### config.mk
export PLATFORM = ihp-sg13g2
export DESIGN_NAME = mode_ctrl
export DESIGN_NICKNAME = d
export VERILOG_FILES = /design/src/rtl/mode_ctrl.sv
export SDC_FILE = /design/constraint.sdc
export NUM_CORES = 1
export LEC_CHECK = 0
export ABC_AREA = 1
export BUFFER_PORTS_ARGS = -buffer_cell sg13g2_buf_4
export CAP_MARGIN = 25
export CORE_ASPECT_RATIO = 0.9
export CORE_UTILIZATION = 55
export DETAILED_ROUTE_END_ITERATION = 12
export HOLD_SLACK_MARGIN = 0.15
export PLACE_DENSITY_LB_ADDON = 0.3
export SETUP_SLACK_MARGIN = 0.3
export SLEW_MARGIN = 0
export SYNTH_ARGS = -nofsm -noshare
export SYNTH_HDL_FRONTEND = slang
export SYNTH_SLANG_ARGS = --single-unit
### constraint.sdc
create_clock -name clk -period 2.3 [get_ports clk]
set_input_delay 0.46 -clock clk [delete_from_list [all_inputs] [get_ports clk]]
set_output_delay 0.46 -clock clk [all_outputs]
set_load 0.03 [all_outputs]
### src/rtl/mode_ctrl.sv
// mode_ctrl: top-level mode selector for the matrix calculator.
// A debounced press with a one-hot switch bank enters that mode; any other
// pattern starts a timed all-LED blink error window. An active mode returns
// to default on exit_req or, when MODE_CTRL_LONG_PRESS_EN is defined, on a
// long button hold that starts after the button has been released once.
//
// state     | meaning
// ST_IDLE   | default mode, LEDs mirror switches, waiting for a press
// ST_ERR    | invalid pattern, error window with LED blink
// ST_ACTIVE | mode mode_idx running, LED shows the selected mode
module mode_ctrl #(
  parameter int NUM_MODES         = 5,
  parameter int ERROR_CYCLES      = 50_000_000,
  parameter int BLINK_HALF_CYCLES = 6_250_000,
  parameter int LONG_PRESS_CYCLES = 100_000_000
) (
  input  logic                 clk,
  input  logic                 rst_n,
  input  logic                 btn_press,
  input  logic                 btn_held,
  input  logic                 exit_req,
  input  logic [NUM_MODES-1:0] mode_sw,
  output logic [3:0]           mode_idx,
  output logic                 mode_enter,
  output logic                 mode_exit,
  output logic                 err_active,
  output logic [NUM_MODES-1:0] mode_led
);

  localparam int ERR_W = $clog2(ERROR_CYCLES + 1);
  localparam int BLK_W = $clog2(BLINK_HALF_CYCLES + 1);

  typedef enum logic [1:0] {ST_IDLE, ST_ERR, ST_ACTIVE} state_t;

  state_t           state_q, state_d;
  logic [3:0]       mode_idx_q, mode_idx_d;
  logic             mode_enter_q, mode_enter_d;
  logic             mode_exit_q, mode_exit_d;
  logic             err_active_q, err_active_d;
  logic [ERR_W-1:0] err_cnt_q, err_cnt_d;
  logic [BLK_W-1:0] blink_cnt_q, blink_cnt_d;
  logic             blink_q, blink_d;
  logic             long_exit;
  logic [3:0]       sw_cnt;
  logic [3:0]       sw_idx;

`ifdef MODE_CTRL_LONG_PRESS_EN
  localparam int HOLD_W = $clog2(LONG_PRESS_CYCLES + 1);
  logic [HOLD_W-1:0] hold_cnt_q, hold_cnt_d;
  logic              armed_q, armed_d;
`else
  logic unused_long_press;
  assign unused_long_press = btn_held | (LONG_PRESS_CYCLES == 0);
`endif

  // Count set switches and remember the (1-based) index of the highest one.
  always_comb begin
    sw_cnt = 4'd0;
    sw_idx = 4'd0;
    for (int k = 0; k < NUM_MODES; k++) begin
      if (mode_sw[k]) begin
        sw_cnt = sw_cnt + 4'd1;
        sw_idx = 4'(k + 1);
      end
    end
  end

  // Next-state logic; timers are down-counters reloaded on ERR entry.
  always_comb begin
    state_d      = state_q;
    mode_idx_d   = mode_idx_q;
    mode_enter_d = 1'b0;
    mode_exit_d  = 1'b0;
    err_active_d = 1'b0;
    err_cnt_d    = '0;
    blink_cnt_d  = '0;
    blink_d      = 1'b0;
    long_exit    = 1'b0;
`ifdef MODE_CTRL_LONG_PRESS_EN
    hold_cnt_d   = '0;
    armed_d      = 1'b0;
`endif
    case (state_q)
      ST_IDLE: begin
        if (btn_press) begin
          if (sw_cnt == 4'd1) begin
            state_d      = ST_ACTIVE;
            mode_idx_d   = sw_idx;
            mode_enter_d = 1'b1;
          end else begin
            state_d      = ST_ERR;
            err_active_d = 1'b1;
            err_cnt_d    = ERR_W'(ERROR_CYCLES - 1);
            blink_cnt_d  = BLK_W'(BLINK_HALF_CYCLES - 1);
          end
        end
      end
      ST_ERR: begin
        if (err_cnt_q == '0) begin
          state_d = ST_IDLE;
        end else begin
          err_active_d = 1'b1;
          err_cnt_d    = err_cnt_q - ERR_W'(1);
          if (blink_cnt_q == '0) begin
            blink_d     = ~blink_q;
            blink_cnt_d = BLK_W'(BLINK_HALF_CYCLES - 1);
          end else begin
            blink_d     = blink_q;
            blink_cnt_d = blink_cnt_q - BLK_W'(1);
          end
        end
      end
      ST_ACTIVE: begin
`ifdef MODE_CTRL_LONG_PRESS_EN
        // Arming needs one released sample so the selecting press cannot exit.
        armed_d    = armed_q | ~btn_held;
        hold_cnt_d = (btn_held && armed_q) ? hold_cnt_q + HOLD_W'(1) : '0;
        long_exit  = btn_held && armed_q &&
                     (hold_cnt_q == HOLD_W'(LONG_PRESS_CYCLES - 1));
`endif
        if (exit_req || long_exit) begin
          state_d     = ST_IDLE;
          mode_idx_d  = 4'd0;
          mode_exit_d = 1'b1;
`ifdef MODE_CTRL_LONG_PRESS_EN
          hold_cnt_d  = '0;
          armed_d     = 1'b0;
`endif
        end
      end
      default: begin
        state_d    = ST_IDLE;
        mode_idx_d = 4'd0;
      end
    endcase
  end

  // State and output registers.
  always_ff @(posedge clk or negedge rst_n) begin
    if (!rst_n) begin
      state_q      <= ST_IDLE;
      mode_idx_q   <= 4'd0;
      mode_enter_q <= 1'b0;
      mode_exit_q  <= 1'b0;
      err_active_q <= 1'b0;
      err_cnt_q    <= '0;
      blink_cnt_q  <= '0;
      blink_q      <= 1'b0;
`ifdef MODE_CTRL_LONG_PRESS_EN
      hold_cnt_q   <= '0;
      armed_q      <= 1'b0;
`endif
    end else begin
      state_q      <= state_d;
      mode_idx_q   <= mode_idx_d;
      mode_enter_q <= mode_enter_d;
      mode_exit_q  <= mode_exit_d;
      err_active_q <= err_active_d;
      err_cnt_q    <= err_cnt_d;
      blink_cnt_q  <= blink_cnt_d;
      blink_q      <= blink_d;
`ifdef MODE_CTRL_LONG_PRESS_EN
      hold_cnt_q   <= hold_cnt_d;
      armed_q      <= armed_d;
`endif
    end
  end

  // LED drive: switches in IDLE, blink in ERR, selected mode in ACTIVE.
  always_comb begin
    mode_led = mode_sw;
    case (state_q)
      ST_ERR:    mode_led = {NUM_MODES{blink_q}};
      ST_ACTIVE: mode_led = NUM_MODES'(1) << (mode_idx_q - 4'd1);
      default:   mode_led = mode_sw;
    endcase
  end

  assign mode_idx   = mode_idx_q;
  assign mode_enter = mode_enter_q;
  assign mode_exit  = mode_exit_q;
  assign err_active = err_active_q;

endmodule

# Word-level counts from Yosys, hierarchy flattened

Index checks and enable logic that the tools add are counted.

Add/subtract/negate cells: 7
Equal/unequal tests: 8
Shifts and indexed selects: 1
Multiplexer cells: 40
Bitwise operators: 2
Reduce and logical (&&, ||, !) cells: 5

Operators with widths:

| operator                                                             | count |
|---|---|
| 23-bit 2-to-1 mux                                                    | 4 |
| 26-bit 2-to-1 mux                                                    | 3 |
| 26-bit case mux with 2 select lines                                  | 1 |
| 23-bit case mux with 2 select lines                                  | 1 |
| 4-bit 2-to-1 mux                                                     | 10 |
| 26-bit logical NOT                                                   | 1 |
| 26-bit by 1-bit subtractor with 26-bit output, second input constant | 1 |
| 23-bit logical NOT                                                   | 1 |
| 23-bit by 1-bit subtractor with 23-bit output, second input constant | 1 |
| 4-bit by 1-bit adder with 4-bit output, second input constant        | 4 |
| 1-bit 2-to-1 mux                                                     | 12 |
| 4-bit case mux with 3 select lines                                   | 1 |
| 2-bit 2-to-1 mux                                                     | 5 |
| 5-bit case mux with 2 select lines                                   | 1 |
| 2-bit != test, second input constant                                 | 4 |
| 2-bit case mux with 3 select lines                                   | 1 |
| 1-bit by 4-bit left shift with 5-bit output, first input constant    | 1 |
| 4-bit by 1-bit == test with 1-bit output, second input constant      | 1 |
| 4-bit AND reduction                                                  | 1 |
| 4-bit by 1-bit subtractor with 4-bit output, second input constant   | 1 |
| 3-bit != test, second input constant                                 | 1 |
| 3-bit AND reduction                                                  | 1 |
| 2-bit by 1-bit == test with 1-bit output, second input constant      | 1 |
| 2-bit == test, second input constant                                 | 1 |
| 3 further kinds                                                      | 4 |

Flip-flop bits (word level): 59
Bits of input ports: 10
Word-level logic and storage cells: 71

# Logic depth before layout (Yosys ltp)

Gate-level depths: netlist of run 1.

Depth in word-level cells: 13
Depth in mapped cells: 12

# Worst setup path after synthesis of run 1

OpenSTA, ideal clock, no wires.

Path type: flip-flop to flip-flop
Start point: reg err_cnt_q[1]
End point: reg blink_cnt_q[19]
Data arrival time: 1.543 ns
Data required time: 2.181 ns
Path slack: 0.638 ns
Cell stages (with the launch flop): 12
Path through: dfrbpq_1 > nor2_2 > nand4_1 > nor3_2 > nand4_1 > nor3_2 > nand4_1 > nand2_1 > nand2_2 > nor2_2 > buf_2 > nor2b_1

Cells in the longest elaborated chain, start to end: 3

RTL lines:

| element                             | line | source |
|---|---|---|
| start, declared                     | 40   | `logic [ERR_W-1:0] err_cnt_q, err_cnt_d;` |
| start signal, assigned              | 159  | `err_cnt_q <= err_cnt_d;` |
| 26-bit logical NOT                  | 99   | `if (err_cnt_q == '0) begin` |
| 23-bit 2-to-1 mux                   | 99   |  |
| 23-bit case mux with 2 select lines | 83   | `case (state_q)` |
| named net blink_cnt_d[19]           | 41   | `logic [BLK_W-1:0] blink_cnt_q, blink_cnt_d;` |
| end signal, assigned                | 160  | `blink_cnt_q <= blink_cnt_d;` |
| end, declared                       | 41   |  |

The timed path passes the listed nets, and every way through them passes these cells.
A chain may end at the register's enable or synchronous reset.

# Worst setup path after layout of run 1

Start point: reg err_cnt_q[0]
End point: reg err_cnt_q[2]

Cells in the longest elaborated chain, start to end: 3
Elaborated cells on any way between the ends: 4
Those cells by class: add/sub: 1; mux: 2; reduce/logical: 1

RTL lines:

| element                                                                             | line |
|---|---|
| 26-bit by 1-bit subtractor with 26-bit output or 26-bit logical NOT (tied branches) | 103, 99 |
| 26-bit 2-to-1 mux (*)                                                               | 99 |
| 26-bit case mux with 2 select lines (*)                                             | 83 |
| named net err_cnt_d[2]                                                              | 40 |

Mark *: on every way through the listed nets, which the timed path passes. The rest lies on a longest branch.

==> flow_metrics.env, run 1 <==
export IMPL_status="finished, violations left"
export IMPL_violations="max-fanout violations"
export IMPL_synth_main_ff_cell="dfrbpq_1"
export IMPL_slew_viol_final=0
export IMPL_yosysMostFrequentCell="nand2_1"
export IMPL_grt_pass1_vias=2365
export IMPL_fin_crit_ns=1.808
export IMPL_maxCapViolCount=0
export IMPL_drtAntennaViolNets=0
export IMPL_leakagePower_nw=231.9
export IMPL_maxSlewHeadroom_pct=86.40
export IMPL_avgSynthCellArea_um2=14.80
export IMPL_dr_first_iter_drc_count=137
export IMPL_hold_slack_ns=0.3060
export IMPL_ys_seq_elements=58
export IMPL_cp_start_kind="flip-flop"
export IMPL_critical_path_required_ns=2.51
export IMPL_holdCritPathClass="in2async"
export IMPL_synth_compound_area_share_pct=4.814
export IMPL_synth_cell_types=25
export IMPL_rsz0062_at_grt="no"
export IMPL_crit_path_top_delay_cell="dfrbpq_1"
export IMPL_grt_pass1_wl_mm=13.63
export IMPL_grt_usage_pct=6.860
export IMPL_clockBufferDepth=2
export IMPL_drv_fanout=1
export IMPL_synth_top_area_share_pct=52.73
export IMPL_post_synth_and_or_nand_nor_area_fraction_pct=30.88
export IMPL_cts_htree_levels=4
export IMPL_die_y_um=128.9
export IMPL_cts_tree="done"
export IMPL_fill_cells=461
export IMPL_synth_comb_area_leader="simple AND/OR/NAND/NOR gates"
export IMPL_synth_area_um2=5389
export IMPL_setup_tns_ns=0
export IMPL_synth_fp_nets=374
export IMPL_grt_overflow=0
export IMPL_clock_skew_ns=0.004222
export IMPL_via_count=2411
export IMPL_post_drt_via_cell_ratio=5.543
export IMPL_fmax_mhz=553.2
export IMPL_drc_errors=0
export IMPL_synthTopCellsByArea="dfrbpq_1, nand2_1, xnor2_1"
export IMPL_cts_sinks=58
export IMPL_fin_crit_sh_pct=78.60
export IMPL_dp_cells=399
export IMPL_power_density_nw_per_um2=681.8
export IMPL_arrival_ns=2.02
export IMPL_die_area_um2=17960
export IMPL_grt_max_degree=17
export IMPL_start_util_pct=57.29
export IMPL_die_width_um=139.3
export IMPL_final_layout_size_suffix_gt1_share_pct=11.95
export IMPL_core_um2=9406
export IMPL_fin_cells=435
export IMPL_cts_clk_slew_worst_paths_ns=0.03
export IMPL_fin_nets=441
export IMPL_yosysSeqAreaShare_pct=52.73
export IMPL_ios=22
export IMPL_syn_inst=364
export IMPL_place_gp_congestion=0.4461
export IMPL_finalSetupViolCount=0
export IMPL_cts_root_buf="buf_4"
export IMPL_yosysTopAreaCell="dfrbpq_1"
export IMPL_cp_cell_sequence="nor2_2, nand4_1, nor3_2, nand4_1, buf_2, nor3_2, nand4_1, nand2_1, nand2_2, buf_2, buf_2, nand2_1, nand2_1"
export IMPL_hpwlAfterDp_mm=6.009
export IMPL_portBuffers=19
export IMPL_crit_fanout=8
export IMPL_synthMuxAreaShare_pct=0
export IMPL_nWellTaps=0
export IMPL_firstDrtPassIters=4
export IMPL_crit_type="reg2reg"
export IMPL_clock_latency_ns=0.33
export IMPL_cts_buffers=17
export IMPL_synth_xor_xnor_area_share_pct=5.657
export IMPL_hold_violations=0
export IMPL_rows=24
export IMPL_tightest_slew_ns=0.3409
export IMPL_antenna_found_initial=0
export IMPL_wl_mm=8.253
export IMPL_n_antenna_cell=0
export IMPL_crit_path_max_incr_delay_ns=0.20
export IMPL_synth_warnings=1
export IMPL_end_kind="flip-flop"
export IMPL_syn2layout_area_growth_pct=17.41
export IMPL_avgRoutedWirePerCell_um=18.97
export IMPL_netlist_top_cells_count="nand2_1, dfrbpq_1, inv_1, nor2_1, nand3_1"
export IMPL_ir_drop_v=0.02176
==> sequential cells by signal, indices dropped and copies added, names as in the netlist <==
name         count
err_active       1
mode_idx         3
mode_enter       1
blink_q          1
state_q          2
err_cnt_q       26
mode_exit        1
blink_cnt_q     23
==> path summary, 6_finish.rpt <==
check,startpoint,to,slack [ns],cells after the start
setup / recovery,err_cnt_q[0],err_cnt_q[2],0.49,13
hold / removal,rst_n,err_cnt_q[23],0.31,1
setup reg to reg,err_cnt_q[0],err_cnt_q[2],0.49,13
hold reg to reg,err_cnt_q[9],err_cnt_q[9],0.31,2
max in group asynchronous,rst_n,blink_cnt_q[5],1.38,4
min in group clk,err_cnt_q[9],err_cnt_q[9],0.31,2
==> stage by stage <==
step                total power, mW  util, %  instance area [um2]  worst slack [ns]
floorplan                     3.050        -                 5389            0.6381
global placement              3.401    61.54                 5788            0.3942
detailed placement            3.452    61.54                 5788            0.3091
CTS                           4.295    66.05                 6213            0.3049
global route                  4.595    67.26                 6327            0.2787
finish                        4.314    67.26                 6327            0.4922
==> logic make-up (layout without fill, tap and decap cells) <==
| family | Yosys count | in the layout |
|---|---|---|
| buf+inv | 54 | 125 |
| compound gates | 28 | 28 |
| xor+xnor | 21 | 21 |
| flops | 58 | 58 |
| simple gates | 202 | 202 |
| other cells | 1 | 1 |
==> report_power, final <==
group | internal [mW] | switching, mW | total [mW]
registers | 1.92 | 0.149 | 2.07
logic | 0.606 | 0.815 | 1.42
clock network | 0.531 | 0.288 | 0.819
==> cells in the final DEF (no fill, tap or decap), types with 2 or more instances in the layout <==
cell type	synthesis	layout
nand3_1	26	26
a21oi_1	14	14
nor2b_1	19	19
nand2_1	85	84
nand4_1	9	9
dfrbpq_1	58	58
buf_1	5	30
buf_4	0	21
xor2_1	3	3
inv_1	46	52
xnor2_1	18	18
nor2_1	35	34
nand2_2	1	2
nand2b_1	10	10
nor2_2	2	3
buf_8	0	16
nor3_2	3	4
nor3_1	9	8
o21ai_1	12	12
buf_2	2	5
==> cell type report <==
| cell class | count | area (um2) | area share (%) |
|---|---|---|---|
| clock inverters | 6 | 32.66 | 0.5162 |
| flip-flops and latches | 58 | 2841 | 44.91 |
| repair buffers | 55 | 553.4 | 8.747 |
| tie cells | 1 | 7.258 | 0.1147 |
| multi-input cells | 251 | 2243 | 35.45 |
| clock buffers | 17 | 391.9 | 6.194 |
| inverters | 47 | 257.6 | 4.072 |
==> worst max-delay path, delay by kind of cell, from the launching register on <==
kind	cells	cell delay, ns
AND/OR/NAND/NOR	10	1.12
buffers and inverters	3	0.39
flip-flops	1	0.20
==> routing by layer <==
layer	wire, um	global-route usage (%)	up-vias
Metal4	168	0	0
Metal1	-	-	1333
Metal3	3351	10.53	36
Metal5	0	0	-
Metal2	4733	17.98	1042
==> repair_timing <==
action	CTS	global route
hold buffers	0	0
hold endpoints to repair	0	0
gates resized for setup	0	4
setup endpoints to repair	0	29
setup buffers	0	13
Power figures use the tool's default switching activity.
==> run 2: changes to the inputs <==
clock period = 1.69 ns   (was 2.3 ns; I/O delays follow)
==> flow_metrics.env, run 2 (same netlist as run 1, synthesis figures left out) <==
export IMPL_dpl_cell_area_um2=5871
export IMPL_status="finished, violations left"
export IMPL_leakagePower_nw=191.2
export IMPL_grt_pass1_vias=2677
export IMPL_grt_overflow=0
export IMPL_ir_drop_v=0.009380
export IMPL_dr_first_iter_drc_count=130
export IMPL_hold_violations=0
export IMPL_power_density_nw_per_um2=976.0
export IMPL_rsz0062_at_grt="yes"
export IMPL_grt_usage_pct=7.807
export IMPL_finalSetupViolCount=2
export IMPL_core_um2=9406
export IMPL_maxCapViolCount=0
export IMPL_end_kind="flip-flop"
export IMPL_endpoint="err_cnt_q[4]"
export IMPL_firstDrtPassIters=4
export IMPL_holdCritPathClass="in2async"
export IMPL_crit_start="err_cnt_q[1]"
export IMPL_cts_root_buf="buf_4"
export IMPL_cts_htree_levels=4
export IMPL_hold_slack_ns=0.2065
export IMPL_start_util_pct=57.29
export IMPL_top_register="err_cnt_q"
export IMPL_tightest_slew_ns=0.3841
export IMPL_via_count=2729
export IMPL_r2r_end="err_cnt_q[4]"
export IMPL_n_antenna_cell=0
export IMPL_cts_hold_buffers=0
export IMPL_syn2layout_area_growth_pct=36.30
export IMPL_largest_reg_flops=26
export IMPL_crit_fanout=2
export IMPL_grt_max_degree=17
export IMPL_cts_sinks=58
export IMPL_cts_tree="done"
export IMPL_rr_startpoint="err_cnt_q[1]"
export IMPL_cts_buffers=17
export IMPL_cts_clk_slew_worst_paths_ns=0.03
export IMPL_die_y_um=128.9
export IMPL_setup_slack_ns=-0.07263
export IMPL_clock_latency_ns=0.33
export IMPL_wl_mm=10.35
export IMPL_rrSetupSlack_ns=-0.07
export IMPL_fin_nets=493
export IMPL_fmax_mhz=567.3
export IMPL_arrival_ns=1.97
export IMPL_fin_crit_sh_pct=104.3
export IMPL_place_gp_congestion=0.4484
export IMPL_drc_errors=0
export IMPL_nWellTaps=0
export IMPL_crit_type="reg2reg"
export IMPL_grt_pass1_wl_mm=15.57
export IMPL_final_layout_size_suffix_gt1_share_pct=27.22
export IMPL_slew_viol_final=0
export IMPL_cp_start_kind="flip-flop"
export IMPL_die_width_um=139.3
export IMPL_utilization_pct=78.09
export IMPL_maxSlewHeadroom_pct=84.68
export IMPL_critical_path_required_ns=1.90
export IMPL_avgRoutedWirePerCell_um=20.86
export IMPL_fin_area_um2=7345
export IMPL_rows=24
export IMPL_clock_skew_ns=0.004250
export IMPL_drtAntennaViolNets=0
export IMPL_hpwlAfterDp_mm=6.397
export IMPL_violations="max-fanout violations, negative setup slack"
export IMPL_final_cell_mix="buf_1, nand2_1, dfrbpq_1"
export IMPL_fin_crit_ns=1.763
export IMPL_clockBufferDepth=2
export IMPL_final_common_cell="buf_1"
export IMPL_ios=22
export IMPL_ff2ff_path_depth=21
export IMPL_drv_fanout=1
export IMPL_post_drt_via_cell_ratio=5.502
export IMPL_portBuffers=19
export IMPL_antenna_found_initial=0
export IMPL_die_area_um2=17960
-- run 2: worst min path at each step --
| stage | slack, ns | depth (start not counted) | start | endpoint |
|---|---|---|---|---|
| after floorplan | 0.28 | 2 | err_cnt_q[24] | err_cnt_q[24] |
| after global placement | 0.29 | 2 | err_cnt_q[8] | err_cnt_q[8] |
| after detailed placement | 0.30 | 2 | err_cnt_q[8] | err_cnt_q[8] |
| after CTS | 0.19 | 1 | rst_n | blink_cnt_q[12] |
| after global routing | 0.18 | 1 | rst_n | blink_cnt_q[12] |
| final | 0.21 | 1 | rst_n | blink_cnt_q[12] |
-- run 2: per-stage QoR --
step,power (mW),instances,setup TNS [ns],worst slack (ns)
6_report,7.168,496,-0.09652,-0.07263
5_1_grt,7.564,496,-4.034,-0.1881
4_1_cts,6.379,485,0,0.06809
3_5_place_dp,4.750,411,0,0.001672
3_3_place_gp,4.662,411,0,0.07392
2_1_floorplan,4.182,364,0,0.04855
-- run 2: power by group --
| group | switching [mW] | total [mW] | internal [mW] |
|---|---|---|---|
| clock | 0.419 | 1.20 | 0.782 |
| sequential | 0.207 | 2.84 | 2.63 |
| combinational | 1.55 | 3.13 | 1.58 |
-- run 2: critical path, cell delays in order, from the launching register on --
cell      delay (ns)
dfrbpq_2        0.19
nor2_2          0.06
buf_1           0.07
buf_1           0.07
buf_1           0.07
buf_1           0.07
buf_1           0.07
buf_1           0.07
buf_1           0.06
buf_1           0.07
buf_1           0.08
buf_2           0.07
buf_2           0.07
buf_1           0.06
buf_1           0.06
buf_1           0.06
buf_2           0.08
nand2_2         0.06
o21ai_1         0.12
nand2_1         0.10
nand2_1         0.05
nand2_1         0.04
-- run 2: area by class of cell --
cell class	instances	area, um2
Sequential cell	58	2850
Multi-Input combinational cell	251	2455
Fill cell	380	2061
Timing Repair Buffer	107	1257
Clock buffer	26	457.2
Inverter	47	284.9
Clock inverter	6	32.66
Tie cell	1	7.258
-- run 2: timing repair --
item | in CTS | in global routing
cloned | 0 | 0
pin swaps | 10 | 17
gates resized for setup | 30 | 79
endpoints found under the setup margin | 56 | 58
hold endpoints to repair | 0 | 0
setup buffers | 42 | 11
-- run 2: per-layer routing --
metal | GRT usage, % | wire (um)
Metal2 | 22.01 | 6269
Metal5 | 0 | 23
Metal4 | 0.1083 | 402
Metal3 | 10.79 | 3650
==> run 3: changes to the inputs <==
CORE_UTILIZATION = 54   (was 55)
clock period = 1.6 ns   (was 1.69 ns; I/O delays follow)
==> flow_metrics.env, run 3 (same netlist as run 1, synthesis figures left out) <==
export IMPL_hold_slack_ns=0.2040
export IMPL_setup_slack_ns=-0.03287
export IMPL_syn2layout_area_growth_pct=30.30
export IMPL_critical_path_required_ns=1.81
export IMPL_hold_depth=3
export IMPL_cts_sinks=58
export IMPL_hpwlAfterDp_mm=6.361
export IMPL_power_mw=6.952
export IMPL_highest_layer="Metal4"
export IMPL_rsz0062_at_grt="yes"
export IMPL_grt_overflow=0
export IMPL_holdCritPathClass="in2reg"
export IMPL_dr_wl_metal4_um=418
export IMPL_cts_htree_levels=4
export IMPL_regArea_um2=2847
export IMPL_clock_skew_ns=0.008795
export IMPL_antenna_found_initial=0
export IMPL_final_cell_mix="nand2_1, buf_1, dfrbpq_1"
export IMPL_slew_viol_final=0
export IMPL_wl_mm=10.02
export IMPL_grt_pass1_wl_mm=15.72
export IMPL_via_count=2730
export IMPL_fin_crit_ns=1.633
export IMPL_portBuffers=19
export IMPL_fill_cells=393
export IMPL_arrival_ns=1.84
export IMPL_r2r_end="err_cnt_q[25]"
export IMPL_core_um2=9493
export IMPL_cts_root_buf="buf_4"
export IMPL_rows=24
export IMPL_status="finished, violations left"
export IMPL_fin_crit_sh_pct=102.1
export IMPL_maxSlewHeadroom_pct=90.10
export IMPL_cts_buffers=17
export IMPL_drv_fanout=1
export IMPL_ios=22
export IMPL_maxCapViolCount=0
export IMPL_multiInputGateArea_um2=2362
export IMPL_grt_pass1_vias=2725
export IMPL_place_gp_congestion=0.4462
export IMPL_start_util_pct=56.77
export IMPL_die_width_um=140.3
export IMPL_cts_hold_buffers=0
export IMPL_violations="max-fanout violations, negative setup slack"
export IMPL_crit_fanout=2
export IMPL_top_register="err_cnt_q"
export IMPL_fin_nets=487
export IMPL_final_layout_size_suffix_gt1_share_pct=23.47
export IMPL_die_area_um2=18210
export IMPL_power_density_nw_per_um2=990.1
export IMPL_cp_cell_sequence="nor2_2, nand4_1, nor3_2, nand4_1, nor3_2, nand4_1, buf_1, buf_1, buf_2, buf_1, buf_2, inv_2, o21ai_1"
export IMPL_avgRoutedWirePerCell_um=20.44
export IMPL_cts_clk_slew_worst_paths_ns=0.03
export IMPL_drc_errors=0
export IMPL_hold_violations=0
export IMPL_grt_usage_pct=7.512
export IMPL_leakagePower_nw=211.8
export IMPL_wl_metal3_mm=3.673
export IMPL_crit_type="reg2reg"
export IMPL_finalSetupViolCount=29
export IMPL_hold_path_startpoint="exit_req"
export IMPL_cp_start_kind="flip-flop"
export IMPL_clockBufferDepth=2
export IMPL_end_kind="flip-flop"
export IMPL_largest_reg_flops=26
export IMPL_rr_startpoint="err_cnt_q[1]"
export IMPL_post_drt_via_cell_ratio=5.571
export IMPL_drt_metal2_wl_mm=5.924
export IMPL_tightest_slew_ns=0.2482
export IMPL_ff2ff_path_depth=13
export IMPL_crit_path_max_incr_delay_ns=0.18
export IMPL_dr_first_iter_drc_count=147
export IMPL_drtAntennaViolNets=0
export IMPL_fmax_mhz=612.4
export IMPL_clock_latency_ns=0.33
export IMPL_grt_max_degree=17
export IMPL_die_y_um=129.8
export IMPL_crit_path_top_delay_cell="dfrbpq_2"
export IMPL_rrSetupSlack_ns=-0.03
export IMPL_n_antenna_cell=0
export IMPL_nWellTaps=0
export IMPL_firstDrtPassIters=4
export IMPL_hold_end="mode_exit"
export IMPL_ir_drop_v=0.01300
export IMPL_final_common_cell="nand2_1"
export IMPL_cts_tree="done"
==> run 3: stage by stage <==
step	TNS [ns]	setup slack (ns)	utilization [%]	instances	cell area, um2
floorplan	-0.7770	-0.04145	-	364	5405
global placement	0	0.05241	62.56	418	5939
detailed placement	-1.447	-0.07020	62.56	418	5939
CTS	0	0.03114	71.60	483	6797
global route	-8.948	-0.2333	73.97	490	7022
finish	-0.3458	-0.03287	73.97	490	7022
==> run 3: per-layer routing <==
layer   vias up  GRT usage, %
Metal3       82         11.29
Metal4        0             0
Metal5        -             0
Metal2     1214         19.65
Metal1     1434             -
==> run 3: repair_timing <==
action / CTS / global route
setup buffers: 33 / 7
endpoints found under the setup margin: 57 / 58
hold endpoints to repair: 0 / 0
resized for setup: 26 / 43
pin swaps: 7 / 9
gates cloned: 0 / 0
==> run 3: critical path, delay by kind of cell (launching register included) <==
kind                   cells  cell delay (ns)
AOI/OAI and AO/OA          1             0.06
buffers and inverters      6             0.44
DFF                        1             0.18
and+or+nand+nor            6             0.83
==> run 3: worst max-delay path by stage <==
stage / startpoint / to
2_1_floorplan: err_cnt_q[1] / err_cnt_q[12]
4_1_cts: err_cnt_q[1] / blink_cnt_q[20]
6_report: err_cnt_q[1] / err_cnt_q[25]
5_1_grt: err_cnt_q[1] / err_cnt_q[25]
3_3_place_gp: err_cnt_q[0] / blink_cnt_q[13]
3_5_place_dp: err_cnt_q[0] / blink_cnt_q[6]
==> run 3: cell type report <==
cell class | count | area share [%]
tie | 1 | 0.1034
clock inverter | 6 | 0.4651
sequential | 58 | 40.54
multi-input combinational | 251 | 33.64
clock buffer | 26 | 6.512
timing repair buffer | 101 | 14.83
inverter | 47 | 3.902
==> run 3: where the power goes <==
group / total [mW] / internal (mW) / switching (mW)
sequential: 2.99 / 2.77 / 0.221
clock: 1.27 / 0.826 / 0.441
combinational: 2.69 / 1.26 / 1.43
total: 6.95 / 4.86 / 2.09
